===== config.mk =====
export PLATFORM = asap7
export DESIGN_NAME = rom_boot_ctrl_flat
export DESIGN_NICKNAME = d
export VERILOG_FILES = /design/src/rtl/rom_boot_ctrl_pkg.sv /design/src/rtl/rom_boot_ctrl_if.sv /design/src/rtl/rom_boot_ctrl_timer.sv /design/src/rtl/rom_boot_ctrl.sv /design/src/flat_wrapper.sv
export SDC_FILE = /design/constraint.sdc
export NUM_CORES = 1
export LEC_CHECK = 0
export BUFFER_PORTS_ARGS = -buffer_cell BUFx2_ASAP7_75t_R
export CORE_MARGIN = 2
export CORE_UTILIZATION = 66
export CORNER = BC
export DETAILED_ROUTE_END_ITERATION = 8
export GPL_TIMING_DRIVEN = 1
export PLACE_DENSITY_LB_ADDON = 0.08
export SLEW_MARGIN = 10
export SYNTH_ARGS = -nofsm -noshare
export SYNTH_HDL_FRONTEND = slang
export SYNTH_SLANG_ARGS = --single-unit
export TNS_END_PERCENT = 30

===== constraint.sdc =====
# times in ps, capacitances in fF
create_clock -name clk -period 550 [get_ports clk]
set_input_delay 55 -clock clk [delete_from_list [all_inputs] [get_ports clk]]
set_output_delay 55 -clock clk [all_outputs]
set_load 2 [all_outputs]

===== src/rtl/rom_boot_ctrl_pkg.sv =====
// -----------------------------------------------------------------------------
// rom_boot_ctrl_pkg
//   Shared constants and types for the boot-load sequencer: frame start byte,
//   default address width / image depth, and the 3-bit FSM state encoding.
// -----------------------------------------------------------------------------
package rom_boot_ctrl_pkg;

  localparam logic [7:0]  BOOT_MAGIC = 8'hA5;  // frame start byte
  localparam int unsigned BOOT_AW    = 16;     // CPU word / address width
  localparam int unsigned BOOT_DEPTH = 1024;   // instruction RAM depth in words

  typedef enum logic [2:0] {
    ST_IDLE   = 3'd0,
    ST_LEN_HI = 3'd1,
    ST_LEN_LO = 3'd2,
    ST_D_HI   = 3'd3,
    ST_D_LO   = 3'd4,
    ST_CSUM   = 3'd5,
    ST_RUN    = 3'd6,
    ST_ERR    = 3'd7
  } boot_state_e;

  // A frame is "in progress" from the first length byte up to the checksum.
  function automatic logic is_busy(input boot_state_e s);
    return (s == ST_LEN_HI) || (s == ST_LEN_LO) || (s == ST_D_HI) ||
           (s == ST_D_LO)   || (s == ST_CSUM);
  endfunction

endpackage


===== src/rtl/rom_boot_ctrl_if.sv =====
// -----------------------------------------------------------------------------
// rom_boot_ctrl_if
//   Byte-receive handshake plus ROM write port of the boot loader.
//   rx_valid/rx_data/rx_ready : byte stream, accepted when valid & ready
//   mem_we/mem_addr/mem_wdata : one-cycle ROM word write
//   slave  : the boot controller (consumes bytes, drives the ROM port)
//   master : the environment (byte receiver + ROM)
// -----------------------------------------------------------------------------
interface rom_boot_ctrl_if
  import rom_boot_ctrl_pkg::*;
#(
  parameter int AW = BOOT_AW
);

  logic          rx_valid;
  logic [7:0]    rx_data;
  logic          rx_ready;
  logic          mem_we;
  logic [AW-1:0] mem_addr;
  logic [15:0]   mem_wdata;

  modport slave (
    input  rx_valid, rx_data,
    output rx_ready, mem_we, mem_addr, mem_wdata
  );

  modport master (
    output rx_valid, rx_data,
    input  rx_ready, mem_we, mem_addr, mem_wdata
  );

endinterface


===== src/rtl/rom_boot_ctrl_timer.sv =====
// -----------------------------------------------------------------------------
// rom_boot_ctrl_timer
//   Inter-byte watchdog: loadable down-counter. clr reloads it with TIMEOUT,
//   it counts down while en is high, and expire flags the cycle on which the
//   count would reach zero. TIMEOUT = 0 disables the watchdog.
//   clk, rst_n : clock, async active-low reset
//   en         : count enable (frame in progress)
//   clr        : reload (a byte was accepted)
//   expire     : idle budget used up this cycle
// -----------------------------------------------------------------------------
module rom_boot_ctrl_timer #(
  parameter int unsigned TIMEOUT = 1000000
) (
  input  logic clk,
  input  logic rst_n,
  input  logic en,
  input  logic clr,
  output logic expire
);

  if (TIMEOUT == 0) begin : g_off
    assign expire = 1'b0;
  end else begin : g_on
    localparam int unsigned TW = $clog2(TIMEOUT + 1);
    logic [TW-1:0] cnt;

    always_ff @(posedge clk or negedge rst_n) begin
      if (!rst_n) begin
        cnt <= '0;
      end else if (clr) begin
        cnt <= TW'(TIMEOUT);
      end else if (en && (cnt != '0)) begin
        cnt <= cnt - 1'b1;
      end
    end

    // A byte on the expiry cycle reloads the counter and suppresses expire.
    assign expire = en && !clr && (cnt == TW'(1));
  end

endmodule


===== src/rtl/rom_boot_ctrl.sv =====
// -----------------------------------------------------------------------------
// rom_boot_ctrl
//   Boot-load sequencer for the instruction ROM. Parses a framed byte stream
//   (MAGIC, 16-bit word length MSB first, payload, 8-bit checksum), packs
//   payload bytes big-endian into 16-bit words written at BASE+idx, and holds
//   the CPU in reset until the image's checksum verifies.
//   clk, rst_n : clock, async active-low reset (aborts a frame immediately)
//   bus        : byte handshake in, ROM write port out (slave modport)
//   reload     : pulse, leaves RUN/ERR back to IDLE
//   cpu_rst_n  : CPU reset, released only in RUN
//   busy       : frame in progress
//   done       : image loaded and verified
//   err        : frame rejected (bad length, checksum or timeout)
// -----------------------------------------------------------------------------
module rom_boot_ctrl
  import rom_boot_ctrl_pkg::*;
#(
  parameter logic [7:0]    MAGIC   = BOOT_MAGIC,
  parameter int            AW      = BOOT_AW,
  parameter int unsigned   DEPTH   = BOOT_DEPTH,
  parameter logic [AW-1:0] BASE    = '0,
  parameter int unsigned   TIMEOUT = 1000000
) (
  input  logic                 clk,
  input  logic                 rst_n,
  rom_boot_ctrl_if.slave       bus,
  input  logic                 reload,
  output logic                 cpu_rst_n,
  output logic                 busy,
  output logic                 done,
  output logic                 err
);

  boot_state_e state, state_n;
  logic [7:0]  hi_byte;
  logic [7:0]  len_hi;
  logic [15:0] len;
  logic [15:0] wcnt;
  logic [7:0]  sum;
  logic [15:0] len_in;
  logic [7:0]  csum_total;
  logic        fire;
  logic        expire;

  // The link is released while the CPU runs; every other state listens.
  assign bus.rx_ready = (state != ST_RUN);
  assign fire         = bus.rx_valid && bus.rx_ready;
  assign len_in       = {len_hi, bus.rx_data};
  assign csum_total   = sum + bus.rx_data;

  rom_boot_ctrl_timer #(.TIMEOUT(TIMEOUT)) u_timer (
    .clk    (clk),
    .rst_n  (rst_n),
    .en     (busy),
    .clr    (fire),
    .expire (expire)
  );

  always_comb begin
    // NOTE: every always_comb output gets a default first, so no path can
    // leave it unassigned and infer a latch.
    state_n = state;
    case (state)
      ST_IDLE:   if (fire && (bus.rx_data == MAGIC)) state_n = ST_LEN_HI;
      ST_LEN_HI: if (fire) state_n = ST_LEN_LO;
      ST_LEN_LO: if (fire) begin
        if (32'(len_in) > DEPTH)  state_n = ST_ERR;
        else if (len_in == 16'd0) state_n = ST_CSUM;
        else                      state_n = ST_D_HI;
      end
      ST_D_HI:   if (fire) state_n = ST_D_LO;
      ST_D_LO:   if (fire) state_n = (wcnt == len - 16'd1) ? ST_CSUM : ST_D_HI;
      ST_CSUM:   if (fire) state_n = (csum_total == 8'h00) ? ST_RUN : ST_ERR;
      ST_RUN:    if (reload) state_n = ST_IDLE;
      ST_ERR: begin
        if (reload)                              state_n = ST_IDLE;
        else if (fire && (bus.rx_data == MAGIC)) state_n = ST_LEN_HI;
      end
      default:   state_n = ST_IDLE;
    endcase
    // Watchdog only fires on a byte-free cycle; an arriving byte wins.
    if (busy && !fire && expire) state_n = ST_ERR;
  end

  // NOTE: state is updated with non-blocking assignments so every register
  // samples pre-edge values regardless of statement order.
  always_ff @(posedge clk or negedge rst_n) begin
    if (!rst_n) begin
      // NOTE: only control state is cleared; ROM contents written so far are
      // external and stay as they are.
      state         <= ST_IDLE;
      hi_byte       <= '0;
      len_hi        <= '0;
      len           <= '0;
      wcnt          <= '0;
      sum           <= '0;
      bus.mem_we    <= 1'b0;
      bus.mem_addr  <= BASE;
      bus.mem_wdata <= '0;
      cpu_rst_n     <= 1'b0;
      busy          <= 1'b0;
      done          <= 1'b0;
      err           <= 1'b0;
    end else begin
      state      <= state_n;
      bus.mem_we <= 1'b0;
      // Status outputs are registered from the next state so they change
      // glitch-free together with it.
      cpu_rst_n  <= (state_n == ST_RUN);
      done       <= (state_n == ST_RUN);
      err        <= (state_n == ST_ERR);
      busy       <= is_busy(state_n);
      if (fire) begin
        case (state)
          ST_IDLE, ST_ERR: begin
            // A possible frame start: clear per-frame accumulators.
            sum  <= '0;
            wcnt <= '0;
          end
          ST_LEN_HI: len_hi <= bus.rx_data;
          ST_LEN_LO: len    <= len_in;
          ST_D_HI: begin
            hi_byte <= bus.rx_data;
            sum     <= sum + bus.rx_data;
          end
          ST_D_LO: begin
            bus.mem_we    <= 1'b1;
            bus.mem_addr  <= BASE + AW'(wcnt);
            bus.mem_wdata <= {hi_byte, bus.rx_data};
            sum           <= sum + bus.rx_data;
            wcnt          <= wcnt + 16'd1;
          end
          default: ;
        endcase
      end
    end
  end

endmodule

===== src/flat_wrapper.sv =====
// flat-port wrapper written by rule: the top's interface ports become plain ports
module rom_boot_ctrl_flat import rom_boot_ctrl_pkg::*;
#(
  parameter logic [7:0]    MAGIC   = BOOT_MAGIC,
  parameter int            AW      = BOOT_AW,
  parameter int unsigned   DEPTH   = BOOT_DEPTH,
  parameter logic [AW-1:0] BASE    = '0,
  parameter int unsigned   TIMEOUT = 1000000
)
  (clk, rst_n, reload, cpu_rst_n, busy, done, err, bus_rx_valid, bus_rx_data, bus_rx_ready, bus_mem_we, bus_mem_addr, bus_mem_wdata);
  rom_boot_ctrl_if #(.AW(AW)) bus_i ();
  input  logic clk;
  input  logic rst_n;
  input  logic reload;
  output logic cpu_rst_n;
  output logic busy;
  output logic done;
  output logic err;
  input wire logic [$bits(bus_i.rx_valid)-1:0] bus_rx_valid;
  input wire logic [$bits(bus_i.rx_data)-1:0] bus_rx_data;
  output wire logic [$bits(bus_i.rx_ready)-1:0] bus_rx_ready;
  output wire logic [$bits(bus_i.mem_we)-1:0] bus_mem_we;
  output wire logic [$bits(bus_i.mem_addr)-1:0] bus_mem_addr;
  output wire logic [$bits(bus_i.mem_wdata)-1:0] bus_mem_wdata;
  assign bus_i.rx_valid = bus_rx_valid;
  assign bus_i.rx_data = bus_rx_data;
  assign bus_rx_ready = bus_i.rx_ready;
  assign bus_mem_we = bus_i.mem_we;
  assign bus_mem_addr = bus_i.mem_addr;
  assign bus_mem_wdata = bus_i.mem_wdata;
  rom_boot_ctrl #(.MAGIC(MAGIC), .AW(AW), .DEPTH(DEPTH), .BASE(BASE), .TIMEOUT(TIMEOUT)) u_core (.clk(clk), .rst_n(rst_n), .bus(bus_i), .reload(reload), .cpu_rst_n(cpu_rst_n), .busy(busy), .done(done), .err(err));
endmodule

Word-level counts from Yosys, hierarchy flattened

Index checks and enable logic that the tools add are counted.

Register bits: 115
Output and inout port bits: 38
Input port bits: 12
Word-level logic and storage cells: 82

Equality and inequality tests: 18
Magnitude comparators: 1
Add/sub/neg operators: 4
Multiplexer cells: 20
Reductions and logical operators: 26

Operators with widths:

| operator                                                                | count |
|---|---|
| 20-bit 2-to-1 mux                                                       | 2 |
| 3-bit 2-to-1 mux                                                        | 12 |
| 16-bit one-hot mux with 2 select lines                                  | 1 |
| 3-bit equality test (second input constant)                             | 8 |
| 3-bit one-hot mux with 8 select lines                                   | 1 |
| 20-bit by 1-bit equality test with 1-bit output (second input constant) | 1 |
| 20-bit nonzero test                                                     | 1 |
| 20-bit by 1-bit subtractor with 20-bit output (second input constant)   | 1 |
| 16-bit by 1-bit adder with 16-bit output (second input constant)        | 1 |
| 16-bit equality test                                                    | 1 |
| 16-bit by 11-bit > comparator with 1-bit output (second input constant) | 1 |
| 16-bit logical NOT                                                      | 1 |
| 8-bit one-hot mux with 2 select lines                                   | 1 |
| 16-bit by 1-bit subtractor with 16-bit output (second input constant)   | 1 |
| 3-bit by 2-bit equality test with 1-bit output (second input constant)  | 4 |
| 2-bit AND reduction                                                     | 6 |
| 8-bit adder                                                             | 1 |
| 8-bit equality test (second input constant)                             | 1 |
| 8-bit logical NOT                                                       | 1 |
| 3-bit by 1-bit equality test with 1-bit output (second input constant)  | 2 |
| 1-bit logical AND                                                       | 6 |
| 2-bit nonzero test                                                      | 3 |
| 1-bit logical OR                                                        | 4 |
| 2-bit OR reduction                                                      | 2 |
| 4 further kinds                                                         | 6 |

Logic depth before layout (Yosys ltp)

Gate-level depths: netlist of the first run.

Depth in word-level cells: 12
Mapped depth: 12

By module

Synthesis of the first run repeated with hierarchy kept, for this count alone.

Cells, all modules: 725
Area total of the unflattened synthesis: 103.183 um2

Modules (own cells, without submodules):

| module              | cells each | area an instance (um2) | sequential area each (um2) | instances |
|---|---|---|---|---|
| rom_boot_ctrl       | 619        | 86.197                 | 36.013                     | 1 |
| rom_boot_ctrl_timer | 106        | 16.986                 | 7.582                      | 1 |

Least setup slack after synthesis of the first run

OpenSTA, ideal clock, no wires.

Path kind: input-to-reg
Start: input port bus_rx_data[0]
End: register u_core.cpu_rst_n
Required time: 535.1 ps
Cell stages on the path: 12
Buffers on the path: 2
Data arrival time: 283.1 ps
Slack: 252.0 ps
Cells stage by stage: BUFx2 AND2x2 FAx1 XNOR2x2 XNOR2x2 AND4x1 INVx1 OR5x1 AO221x1 AO21x1 BUFx2 NOR2x1

Word-level cells in the longest chain between the ends: 7
Elaborated cells between the ends (all ways): 16
Those cells by class: 1 x add/sub; 1 x order compare; 2 x eq/ne; 9 x mux; 3 x reduce/logical

RTL lines:

| what                                                   | RTL line                                                      | text |
|---|---|---|
| start: declaration                                     | flat_wrapper.sv:20                                            | `input wire logic [$bits(bus_i.rx_data)-1:0] bus_rx_data;` |
| 8-bit adder or 8-bit equality test (tied branches)     | rom_boot_ctrl.sv:49, rom_boot_ctrl.sv:64, rom_boot_ctrl.sv:77 |  |
| 8-bit logical NOT or 1-bit logical AND (tied branches) | rom_boot_ctrl.sv:73, rom_boot_ctrl.sv:64, rom_boot_ctrl.sv:77 |  |
| 1-bit 2-to-1 mux or 3-bit 2-to-1 mux (tied branches)   | rom_boot_ctrl.sv:73, rom_boot_ctrl.sv:64, rom_boot_ctrl.sv:77 |  |
| 3-bit 2-to-1 mux (on tied branches)                    | rom_boot_ctrl.sv:73, rom_boot_ctrl.sv:76                      |  |
| 3-bit one-hot mux with 8 select lines *                | rom_boot_ctrl.sv:63                                           | `case (state)` |
| 3-bit 2-to-1 mux *                                     | rom_boot_ctrl.sv:82                                           | `if (busy && !fire && expire) state_n = ST_ERR;` |
| via u_core.state_n[0]                                  | rom_boot_ctrl.sv:34                                           | `boot_state_e state, state_n;` |
| 3-bit equality test *                                  | rom_boot_ctrl.sv:109                                          | `cpu_rst_n <= (state_n == ST_RUN);` |
| end signal: assignment                                 | rom_boot_ctrl.sv:109                                          |  |
| end: declaration                                       | rom_boot_ctrl.sv:28                                           | `output logic cpu_rst_n,` |

Mark *: on every way through the listed nets, which the timed path passes. The rest lies on a longest branch.
A chain may end at the register's enable or synchronous reset.

Final worst setup path of the first run

Start: register u_core.state[0]
End: register u_core.bus.mem_wdata[10] (netlist name)

Word-level cells in the longest chain between the ends: 3
Elaborated cells between the ends (all ways): 4
Those cells by class: 2 x eq/ne; 2 x reduce/logical

RTL lines:

| what                            | RTL line             | text |
|---|---|---|
| start: declaration              | rom_boot_ctrl.sv:34  |  |
| start signal: assignment        | rom_boot_ctrl.sv:105 | `state <= state_n;` |
| 3-bit != test                   | rom_boot_ctrl.sv:46  | `assign bus.rx_ready = (state != ST_RUN);` |
| 1-bit logical AND               | rom_boot_ctrl.sv:47  | `assign fire = bus.rx_valid && bus.rx_ready;` |
| 2-bit AND reduction (no line) * | n/a                  |  |

Every way passes the cells marked *; elsewhere a longest branch is shown, timed or not.

==> flow_results.org, run 1 <==
** Floorplan
- After floorplanning, the core was sized to cover roughly 140 um^2.
- Die height :: approximately 16 um
- Die Footprint :: around 260 um^2
- Num ports :: 50
- The initialized floorplan defines 44 standard-cell rows.
- Initial cell density of the core :: around 68%
- In this run the horizontal extent of the chip is between 15 and 20 um.

** Power
- For this design the ratio of total power to cell area is around 15,000 nW/um^2.
- Leak Pwr :: 0.0560 uW
- Maximum ir drop on the vdd rail :: 3890 uV

** Setup path
- Data arrival time of the worst path :: between 300 and 400 ps
- Of all nets on the critical path, the largest fanout is 33.
- Critical path startpoint category :: flip-flop
- For the worst setup path, the data required time is 597 ps.
- The worst setup path is of the reg -> reg kind.
- STA classifies the critical path endpoint as a flip-flop.

** Synthesis
- Yosys instantiated no cell more often than DFFASRHQNx1.
- For this run, asynchronously set or reset flops after synthesis account for 100%.
- Part of the Yosys area used for sequential elements :: 44.1%
- The commonest cells after synthesis are 115 x DFFASRHQNx1, 74 x INVx1, 60 x AO21x1.
- Unique masters post-synth :: slightly above 40
- Number of cells produced by synthesis :: ~700
- By area the synthesized netlist is led by DFFASRHQNx1 44%, AO21x1 5.3%, XNOR2x2 5.0%.
- Summed over its instances, the top area cell type makes up 44.1% of the synthesized netlist area.
- Summed over all instances, the cell type with the most area after synthesis is DFFASRHQNx1.
- Synthesized cell area :: 98.8 um^2
- Post-synthesis sequential element count :: about 120
- Post-synthesis area per instance :: 0.143 um^2
- In the synthesized netlist the dominant register cell turns out to be DFFASRHQNx1.
- For this run, the number of Yosys warnings is 1.

** Timing
- Skew final :: ~3.7 ps
- Post-route worst setup slack :: 234 ps
- Part of the cycle the worst path needs :: 57.5%
- Setup violations remaining at the end of the flow were counted as 0.
- Setup TNS :: 0 ps
- Relative slew margins :: approximately 32%
- RSZ-0062 raised after global routing :: no
- After layout, the minimum clock period comes to 316 ps.
- Tightest Pin Transition :: ~220 ps
- Final hold violations :: 0
- Achievable Freq :: 3160 MHz
- Final Max Slew Viols :: 0

** Clocking
- Once the clock tree was built, the resizer swapped 0 gates to a different size.
- TritonCTS created 17 clock buffers.
- The H-tree generated during clock tree synthesis spans 4 levels.
- Clock-pin slew was measured on the worst setup and hold paths at roughly 11 ps.
- Post-CTS setup repair buffer count :: 0
- Count of hold-fix buffers inserted at cts :: 0
- Clock tree from TritonCTS :: built
- The longest clock path from root to sink contains 2 buffers.
- Count of clock tree sinks :: about 120
- Root buffer cell :: BUFx4
- For the worst-skew pair, the clock arrives at the later sink with an insertion delay of ~62 ps.

** GRT
- Pin count of the biggest net entering global routing :: between 70 and 80
- Overflow left after global routing :: 0
- The first global-routing pass estimated just under 3 mm of wire.
- Combined global-route utilization of all metal layers :: about 8.5%
- The number of global-route vias before repair is ~6,200.

** Route
- The final layout contains routed wiring with a total length of between 1.5 and 2 mm.
- The detailed router put a total of about 630 um of wire on M2.
- DR pass1 iterations :: 4
- In the routed design, unresolved DRC markers number 0.
- In the detailed route, the total length drawn on M3 is slightly below 1 mm.
- For this block, the via count after detailed routing is 6,829.
- Iteration-0 DRC Markers :: 245
- Sum of M4 wire segment lengths after detailed routing :: about 180 um
- Using the TritonRoute via totals, the vias-per-cell ratio works out to about 7.3.
- After detailed routing, the average wire length per cell comes to between 1.5 and 2 um.
- After detailed routing, no signal wire sits above M5.
- DRT antenna net count :: 0

** Layout
- After filler insertion, the fill cell instance count of the layout stands at around 690.
- 0 antenna diodes ended up in the layout.
- Relative to the synthesized area, the layout overhead comes to 13.3%.
- Fraction of final layout cells sized beyond drive strength 1 :: between 20% and 30%
- In the final design database the tool counted ~850 nets.

** Placed design
- Placement-stage worst setup slack :: between 200 and 250 ps
- Detailed placement ended at an HPWL of approximately 1.3 mm.
- Buffers placed on the I/O ports in this run total 49.
- Final weighted congestion of routability-driven global placement :: between 0.5 and 0.6

** Hold path
- Hold crit path type :: in -> async

** Job
- The tool flagged a number of max-cap violations equal to 0.

** Status
- Outcome :: complete, no violations
[sequential cells by signal (all words and copies together) (netlist names), 3 cells and up]
signal	cells
u_core.bus.mem_addr	16
u_core.bus.mem_wdata	16
u_core.hi_byte	8
u_core.len	16
u_core.len_hi	8
u_core.state	3
u_core.sum	8
u_core.u_timer.g_on.cnt	20
u_core.wcnt	16
[critical path: stages, from the launching register on]
cell and delay [ps]:
DFFASRHQNx1 71, NAND2x1 33, OR3x1 20, INVx1 68, BUFx3 52, NAND2x1 14, OA21x2 17
[through the flow]
step | total power (uW) | area (um^2) | utilization (%) | hold slack [ps] | instances
5_1_grt | 1710 | 112 | 77.6 | 15.2 | 935
3_3_place_gp | 1300 | 107 | 74.2 | 39.3 | 903
3_5_place_dp | 1310 | 107 | 74.2 | 39.6 | 903
4_1_cts | 1660 | 112 | 77.6 | 16.8 | 935
6_report | 1660 | 112 | 77.6 | 14.6 | 935
2_1_floorplan | 1210 | 104 | - | 38.1 | 805
[report_power, final]
| part | switching (uW) | internal, uW |
|---|---|---|
| sequential | 137 | 462 |
| combinational | 337 | 375 |
| clock | 142 | 208 |
| total | 616 | 1050 |
[path summary, 6_finish.rpt]
kind                                                    end  slack (ps)  depth (start not counted)                    start
worst min-delay path            u_core.u_timer.g_on.cnt[18]          15                          1                    rst_n
max in group asynchronous           u_core.bus.mem_wdata[9]         422                          2                    rst_n
worst max-delay path               u_core.bus.mem_wdata[10]         234                          6          u_core.state[0]
worst min register to register      u_core.bus.mem_addr[15]          40                          1  u_core.bus.mem_addr[15]
min in group clk                           u_core.len_hi[4]          18                          2           bus_rx_data[4]
worst max register to register     u_core.bus.mem_wdata[10]         234                          6          u_core.state[0]
[cell type report]
cell class                 count  area (um^2)  area share (%)
tap                           88         2.57            2.29
clock inverter                11        0.933           0.833
multi-input combinational    459         48.8            43.6
sequential                   115         43.6            38.9
tie                          115         5.03            4.49
inverter                      74         3.24            2.89
clock buffer                  21         3.92            3.50
timing repair buffer          52         3.89            3.48
[per-layer routing]
metal / up-vias / track usage (%)
M1: 2514 / -
M2: 3827 / 18.1
M3: 432 / 18.0
M4: 56 / 2.91
M5: 0 / 2.00
M6: 0 / 0
M7: - / 0
[layout by cell type, fill, tap and decap left out, types with 16 or more instances in the layout]
master and instances:
BUFx10 16, NOR2x1 56, AO21x1 60, TIEHIx1 115, NAND2x1 48, AOI21x1 22
DFFASRHQNx1 115, BUFx2 51, AND3x1 40, AND2x2 29, OA21x2 43, XNOR2x2 31
OR3x1 17, INVx1 74
[kinds of logic (layout without fill, tap and decap cells)]
group / count (synthesis) / in the layout / share of synthesized area, %
and+or+nand+nor: 243 / 243 / 23.1
AOI/OAI and AO/OA: 173 / 173 / 19.3
buffers and inverters: 116 / 158 / 6.46
DFF: 115 / 115 / 44.1
xor gates and xnor gates: 40 / 40 / 6.49
adders and majority gates: 3 / 3 / 0.472
other: 1 / 115 / 0.0443
(Power assumes the default switching activity.)
==> inputs of run 2 (changes only) <==
--- a/config.mk
+++ b/config.mk
@@ -7,7 +7,7 @@
 export LEC_CHECK = 0
 export BUFFER_PORTS_ARGS = -buffer_cell BUFx2_ASAP7_75t_R
 export CORE_MARGIN = 2
-export CORE_UTILIZATION = 66
+export CORE_UTILIZATION = 55
 export CORNER = BC
 export DETAILED_ROUTE_END_ITERATION = 8
 export GPL_TIMING_DRIVEN = 1
==> constraint.sdc (replaced) <==
# times in ps, capacitances in fF
create_clock -name clk -period 290 [get_ports clk]
set_input_delay 29 -clock clk [delete_from_list [all_inputs] [get_ports clk]]
set_output_delay 29 -clock clk [all_outputs]
set_load 2 [all_outputs]
==> run 2 against run 1 <==
Critical path depth up 5; wire length up 6.1%; maximum frequency increased by 12%; highest routed layer unchanged; register-to-register slack got worse by 220 ps; largest power group unchanged; core utilization fell by 12 points; final cell count increased by 6.1%.
==> flow_results.org, run 2 (synthesis gave the netlist of run 1 again) <==
** Setup path
- Kind of capture point of the worst setup path :: flip-flop
- Critical-path top delay cell :: DFFASRHQNx1
- For the worst setup path, the data required time is roughly 340 ps.
- Worst Path Class, Setup :: reg -> reg
- Data arrival time of the worst path :: between 300 and 400 ps
- STA classifies the critical path startpoint as a flip-flop.
- Largest fanout of any net on the critical path :: 4
- In this design, the critical path's most frequently occurring cell is XNOR2x2.
- On the worst path, the slowest cell contributes a delay of just under 50 ps.
- Critical path, cell by cell :: INVx2 -> AND2x2 -> FAx1 -> XNOR2x2 -> XNOR2x2 -> AND4x1 -> INVx1 -> OR5x1 -> AO221x1 -> AO21x1 -> NOR2x1

** Layout
- Register containing the most flip-flops in the final layout :: u_core.u_timer.g_on.cnt
- Cells with a size suffix above 1 make up about 30% of the layout.
- In the final design database the tool counted 895 nets.
- Layout-stage area growth over the synthesis result :: 18.0%
- The top cell types in the final layout, fill and taps aside, are 115 x DFFASRHQNx1, 115 x TIEHIx1, 73 x INVx1.
- Max reg flops :: 20
- Total inserted antenna cells :: 0

** Power
- The clock network is responsible for a little over a fifth of the overall power.
- Leak Pwr :: 0.0603 uW
- Part of the total power dissipated in combinational logic :: between 40% and 50%
- Of the total power, registers draw 32.5%.
- The internal portion of the total power is between 2000 and 2500 uW.
- Power spread over the standard cell area amounts to ~28,000 nW/um^2.
- VDD sags by at most 7320 uV.
- Net Sw Frac :: around 37%
- The analysis attributes to net switching a power of between 1000 and 1500 uW.

** GRT
- Overflow left after global routing :: 0
- Combined global-route utilization of all metal layers :: under 10%
- Pin count of the biggest net entering global routing :: 82
- The first global-routing pass estimated ~3.2 mm of wire.
- The number of global-route vias before repair came to roughly 6,400.

** Clocking
- At the later pin of the worst-skew pair, clock insertion delay measures about 62 ps.
- No sink is reached through more buffers than the 2 on the longest clock path.
- Count of clock tree sinks :: approximately 120
- Total CTS buffers :: 17
- H-tree depth :: 4
- In this run the clock root is driven by a BUFx4.
- TritonCTS built the clock tree.
- Clock-pin slew was measured on the worst setup and hold paths at 11 ps.

** Placed design
- Final HPWL from detailed placement :: around 1.4 mm
- During placement, the flow inserted port buffers numbering 49.
- Final weighted congestion of routability-driven global placement :: 0.583

** Job
- Count of maximum capacitance violations :: 0

** Route
- In the detailed route, the total length drawn on M3 is 982 um.
- Detailed routing placed a total of around 200 um of wire on M4.
- Via-per-instance ratio :: between 7 and 8
- The detail route stage leaves a number of antenna-violating nets equal to 0.
- DR pass1 iterations :: 4
- The routed design has between 1.5 and 2 mm of wire.
- Vias :: 6,965
- Dividing the detail-routed wire length by the instance count gives 1.94 um.
- In the routed design, unresolved DRC markers number 0.
- The first routing iteration left 205 violations.
- For this block, wires on M2 add up to 702 um.

** Timing
- Final hold violations :: 0
- Setup violations remaining at the end of the flow were counted as 0.
- Tightest Pin Transition :: around 170 ps
- Relative slew margins :: around 47%
- Setup repair after global routing left no endpoint under its margin.
- Final Max Slew Viols :: 0
- Part of the cycle the worst path needs :: a little over nine tenths
- Final Critical Period :: 281 ps
- For the final routed database, the setup TNS stands at 0 ps.
- Achievable Freq :: between 3000 and 4000 MHz
- Skew final :: ~4.1 ps
- Across all hold checks on the routed design, the worst slack comes to 0.718 ps.

** Floorplan
- Initial cell density of the core :: approximately 56%
- Row count :: 49
- Num ports :: 50
- Die boundary width :: ~17 um
- Measured along the y axis, the die boundary spans about 17 um.
- The die covers approximately 300 um^2.
- The total area inside the core boundary comes to approximately 180 um^2.

** Status
- The run finished with clean final reports.

** Hold path
- Hold crit path type :: in -> async
run 2: cell types whose count changed in the layout (fill, tap and decap cells not counted), sizes merged:
cell | previous run | this run
BUF | 73 | 122
INV | 85 | 83
run 2: layer usage:
layer | vias to the layer above | part of all wire [%] | track usage, %
M2 | 3923 | 36 | 17.5
M1 | 2609 | - | -
M6 | 0 | 0 | 0
M3 | 376 | 51 | 16.3
M7 | - | 0 | 0
M5 | 0 | 2.3 | 1.90
M4 | 57 | 10 | 2.85
run 2: repair_timing:
item,4_1_cts,5_1_grt
hold buffers,8,2
setup buffers,0,1
hold endpoints to repair,107,7
gates resized for setup,0,1
endpoints found under the setup margin,0,2
run 2: critical path, delay by kind of cell, from the launching register on:
| kind | cells | cell delay [ps] |
|---|---|---|
| xor+xnor | 2 | 51 |
| simple gates | 4 | 82 |
| compound gates | 2 | 46 |
| buf+inv | 2 | 17 |
| fa+ha+maj | 1 | 21 |
| flops | 1 | 49 |
run 2: path summary, 6_finish.rpt:
| kind | startpoint | end | slack [ps] | depth (start not counted) |
|---|---|---|---|---|
| setup / recovery | u_core.sum[0] | u_core.cpu_rst_n | 9 | 11 |
| hold / removal | rst_n | u_core.u_timer.g_on.cnt[0] | 0.7 | 4 |
| setup reg to reg | u_core.sum[0] | u_core.cpu_rst_n | 9 | 11 |
| hold reg to reg | u_core.bus.mem_addr[14] | u_core.bus.mem_addr[14] | 39 | 1 |
| max in group asynchronous | rst_n | u_core.len[2] | 227 | 4 |
| min in group clk | bus_rx_data[6] | u_core.hi_byte[6] | 3 | 3 |
run 2: cell type report:
class / instances / area, um^2
sequential: 115 / 43.6
inverter: 74 / 3.25
fill: 975 / 59.9
timing repair buffer: 100 / 8.12
clock inverter: 9 / 0.846
multi-input combinational: 459 / 48.8
tie: 115 / 5.03
clock buffer: 22 / 4.10
tap: 98 / 2.86
run 2: metrics by stage:
stage	instance area (um^2)	util (%)	cells	power, uW	setup WS, ps
global route	117	66.1	992	3380	3.41
detailed placement	111	62.8	950	2580	10.5
CTS	116	65.9	989	3270	7.60
floorplan	104	-	805	2290	11.0
finish	117	66.1	992	3270	8.75
global placement	111	62.8	950	2560	13.9
run 2: power groups by stage:
stage                     Combinational [uW]  Sequential, uW  Clock [uW]
after CTS                               1520            1060         689
after floorplan                         1230            1060           0
after global routing                    1590            1080         711
after detailed placement                1510            1070           0
final                                   1520            1060         683
after global placement                  1490            1070           0
==> inputs of run 3 (changes only) <==
--- a/config.mk
+++ b/config.mk
@@ -7,8 +7,9 @@
 export LEC_CHECK = 0
 export BUFFER_PORTS_ARGS = -buffer_cell BUFx2_ASAP7_75t_R
 export CORE_MARGIN = 2
-export CORE_UTILIZATION = 55
+export CORE_UTILIZATION = 57
 export CORNER = BC
+export CTS_BUF_LIST = BUFx4_ASAP7_75t_R BUFx8_ASAP7_75t_R
 export DETAILED_ROUTE_END_ITERATION = 8
 export GPL_TIMING_DRIVEN = 1
 export PLACE_DENSITY_LB_ADDON = 0.08
==> run 3 against run 2 <==
Via count shrank 0.50%; wire length shrank 2.7%; total power shrank 3.7%; count of clock-buffer cells in the layout shrank 2; final cell count shrank 0.81%; combinational power is essentially flat; largest power group unchanged; global-route usage shrank 0.24 points; largest cell class unchanged; die area shrank 2.7%; cell area shrank 1.2%.
==> flow_results.org, run 3 (synthesis gave the netlist of run 1 again) <==
** Layout
- Most frequent cells in the layout :: 115 x DFFASRHQNx1, 115 x TIEHIx1, 74 x INVx1
- The number of antenna diodes in the final layout is 0.
- Relative to the synthesized area, the layout overhead comes to 16.6%.
- The register with the most flip-flops in the layout has 20 of them.
- The register with the most flip-flops in the final layout is u_core.u_timer.g_on.cnt.
- Cell area after layout :: 115 um^2
- Fraction of final layout cells sized beyond drive strength 1 :: 29.7%
- After the last flow step, the layout net total stands at roughly 890.

** Placed design
- Placement-stage worst setup slack :: roughly 8.0 ps
- In this run the cell area measured after placement is 110 um^2.
- Buffers placed on the I/O ports in this run total between 40 and 50.
- Final weighted congestion of routability-driven global placement :: 0.569
- After legalization and detailed placement, the total HPWL measured about 1.3 mm.

** Hold path
- The worst hold path belongs to the class in -> async.

** Clocking
- H-tree depth :: 4
- Clock-pin slew was measured on the worst setup and hold paths at ~13 ps.
- Maximum root-to-sink buffer count :: 2
- Root buffer cell :: BUFx4
- TritonCTS built the clock tree.
- Count of clock tree sinks :: about 120
- Clock latency on the worst-skew pair :: 58 ps
- Once the clock tree was built, the setup fixing pass inserted 0 buffers.
- The number of clock buffers added by TritonCTS is 17.

** Route
- M3 WL post-DR :: 961 um
- Via-per-instance ratio :: roughly 7.0
- WL per Instance :: roughly 1.9 um
- Routed signal wires occupy layers up through M5.
- The final layout contains routed wiring with a total length of 1.87 mm.
- Sum of M4 wire segment lengths after detailed routing :: a little under 200 um
- After detailed routing, the number of remaining DRC violations is 0.
- Vias :: about 6,900
- The count of nets left with antenna violations once routing finished came out at 0.
- Iteration-0 DRC Markers :: ~210
- For this run, the detailed router's first-pass iteration total came to 4.
- After detailed routing, the wire length on M2 is slightly below 700 um.

** Power
- Net Sw Frac :: around 37%
- Net Switching :: approximately 1200 uW
- Tot Pwr :: ~3100 uW
- Sequential share of power :: around 34%
- Internal power :: between 1500 and 2000 uW
- Maximum ir drop on the vdd rail :: about 6600 uV
- In this run the static leakage power is approximately 0.059 uW.
- Clock share of power :: approximately 19%
- Part of the total power dissipated in combinational logic :: 47.6%
- For this design the ratio of total power to cell area is 27,300 nW/um^2.

** Status
- The run finished with clean final reports.

** Setup path
- Largest fanout of any net on the critical path :: 4
- In this design, the stage delay of the slowest critical-path cell is ~46 ps.
- CP required :: about 330 ps
- On the critical path, the stage with the largest delay is an instance of DFFASRHQNx1.
- In this run the critical register-to-register path is launched from u_core.sum[0].
- In this run the critical register-to-register path is captured at u_core.cpu_rst_n.
- Worst Path Class, Setup :: reg -> reg
- The critical path contains buffers and inverters numbering 2 combined.
- Critical path startpoint category :: flip-flop
- Data arrives at the worst endpoint at roughly 330 ps.
- Broken down by cell family, the worst path's largest delay share belongs to simple AND/OR/NAND/NOR gates.
- Setup slack on the worst reg-to-reg path comes out at between 6 and 7 ps.
- Critical path, cell by cell :: INVx1 -> AND2x2 -> FAx1 -> XNOR2x2 -> XNOR2x2 -> AND4x1 -> INVx1 -> OR5x1 -> AO221x1 -> AO21x2 -> NOR2x1
- The worst setup path is captured at a flip-flop.
- Measured in cells, the most critical reg-to-reg path has a length of 11.

** Timing
- Adding up every negative setup slack in the final design gives 0 ps.
- Setup repair after global routing left no endpoint under its margin.
- Post-route worst setup slack :: between 6 and 7 ps
- Achievable Freq :: between 3000 and 4000 MHz
- Final Critical Period :: around 280 ps
- Final hold violations :: 0
- Between clock sinks in the finished design, the worst skew comes to about 4.6 ps.
- Setup-violating endpoint count in the final report :: 0
- Tightest Pin Transition :: about 260 ps
- Relative slew margins :: between 10% and 20%
- Part of the cycle the worst path needs :: 97.7%
- The max-slew violation count came to 0.

** GRT
- Combined global-route utilization of all metal layers :: under 10%
- Overflow left after global routing :: 0
- Via count of the first global-routing pass :: between 6,000 and 7,000
- Global-route wire length before repair :: 3.06 mm
- Entering global routing, the biggest net connects approximately 120 pins.

** Floorplan
- From left edge to right edge, the die measures 17.2 um.
- The core region is 169 um^2.
- Die Footprint :: approximately 290 um^2
- The initial utilization of the core area, before any placement, comes to between 50% and 60%.
- After floorplanning, the core was divided into between 40 and 50 placement rows.
- During I/O placement, the number of pins put on the boundary was 50.
- Die height :: ~17 um

** Job
- Max-cap violations in this run came to 0.
==> run 3: cell count changes in the layout (fill, tap and decap cells not counted), moves of 3 or more <==
cell    delta
BUFx3      -3
BUFx10    -16
BUFx8     +16
BUFx2      -4
INVx5      -3
==> run 3: worst max-delay path by stage <==
stage	startpoint	endpoint	slack, ps	cells after the start
detailed placement	u_core.sum[0]	u_core.cpu_rst_n	8	11
global placement	u_core.sum[0]	u_core.cpu_rst_n	13	11
finish	u_core.sum[0]	u_core.cpu_rst_n	7	11
global route	u_core.sum[0]	u_core.cpu_rst_n	0.5	11
floorplan	u_core.sum[0]	u_core.cpu_rst_n	11	12
CTS	u_core.sum[0]	u_core.cpu_rst_n	6	11
==> run 3: stage by stage <==
step / utilization [%] / std cells / hold WS [ps]
2_1_floorplan: - / 805 / 12.1
3_5_place_dp: 65.1 / 944 / 39.8
4_1_cts: 67.9 / 982 / 0.958
3_3_place_gp: 65.1 / 944 / 39.4
6_report: 68.0 / 984 / 3.97
5_1_grt: 68.0 / 984 / 4.08
==> run 3: per-layer routing <==
metal / vias to the layer above / track usage (%)
M2: 3856 / 17.1
M1: 2596 / -
M6: 0 / 0
M5: 0 / 1.51
M4: 46 / 2.66
M3: 432 / 16.0
M7: - / 0
==> run 3: cell type report <==
cell class                      instances  area (um^2)
Clock inverter                         12        0.977
Clock buffer                           20         3.35
Fill cell                             902         54.1
Tie cell                              115         5.03
Inverter                               74         3.24
Timing Repair Buffer                   93         7.42
Tap cell                               96         2.80
Sequential cell                       115         43.6
Multi-Input combinational cell        459         48.8
==> run 3: timing repair <==
action | in CTS | in global routing
setup endpoints to repair | 0 | 1
endpoints found under the hold margin | 14 | 10
gates resized for setup | 0 | 1
hold buffers | 6 | 2
==> run 3: power by group through the flow <==
| stage | registers, uW | clock network [uW] | logic [uW] |
|---|---|---|---|
| finish | 1070 | 582 | 1500 |
| global placement | 1070 | 0 | 1480 |
| CTS | 1070 | 588 | 1500 |
| detailed placement | 1080 | 0 | 1490 |
| floorplan | 1060 | 0 | 1230 |
| global route | 1080 | 608 | 1560 |
==> run 3: tightest hold or removal path, cell delays in order <==
cell and delay [ps]:
BUFx2 10, BUFx2 11, BUFx2 12, BUFx6f 25
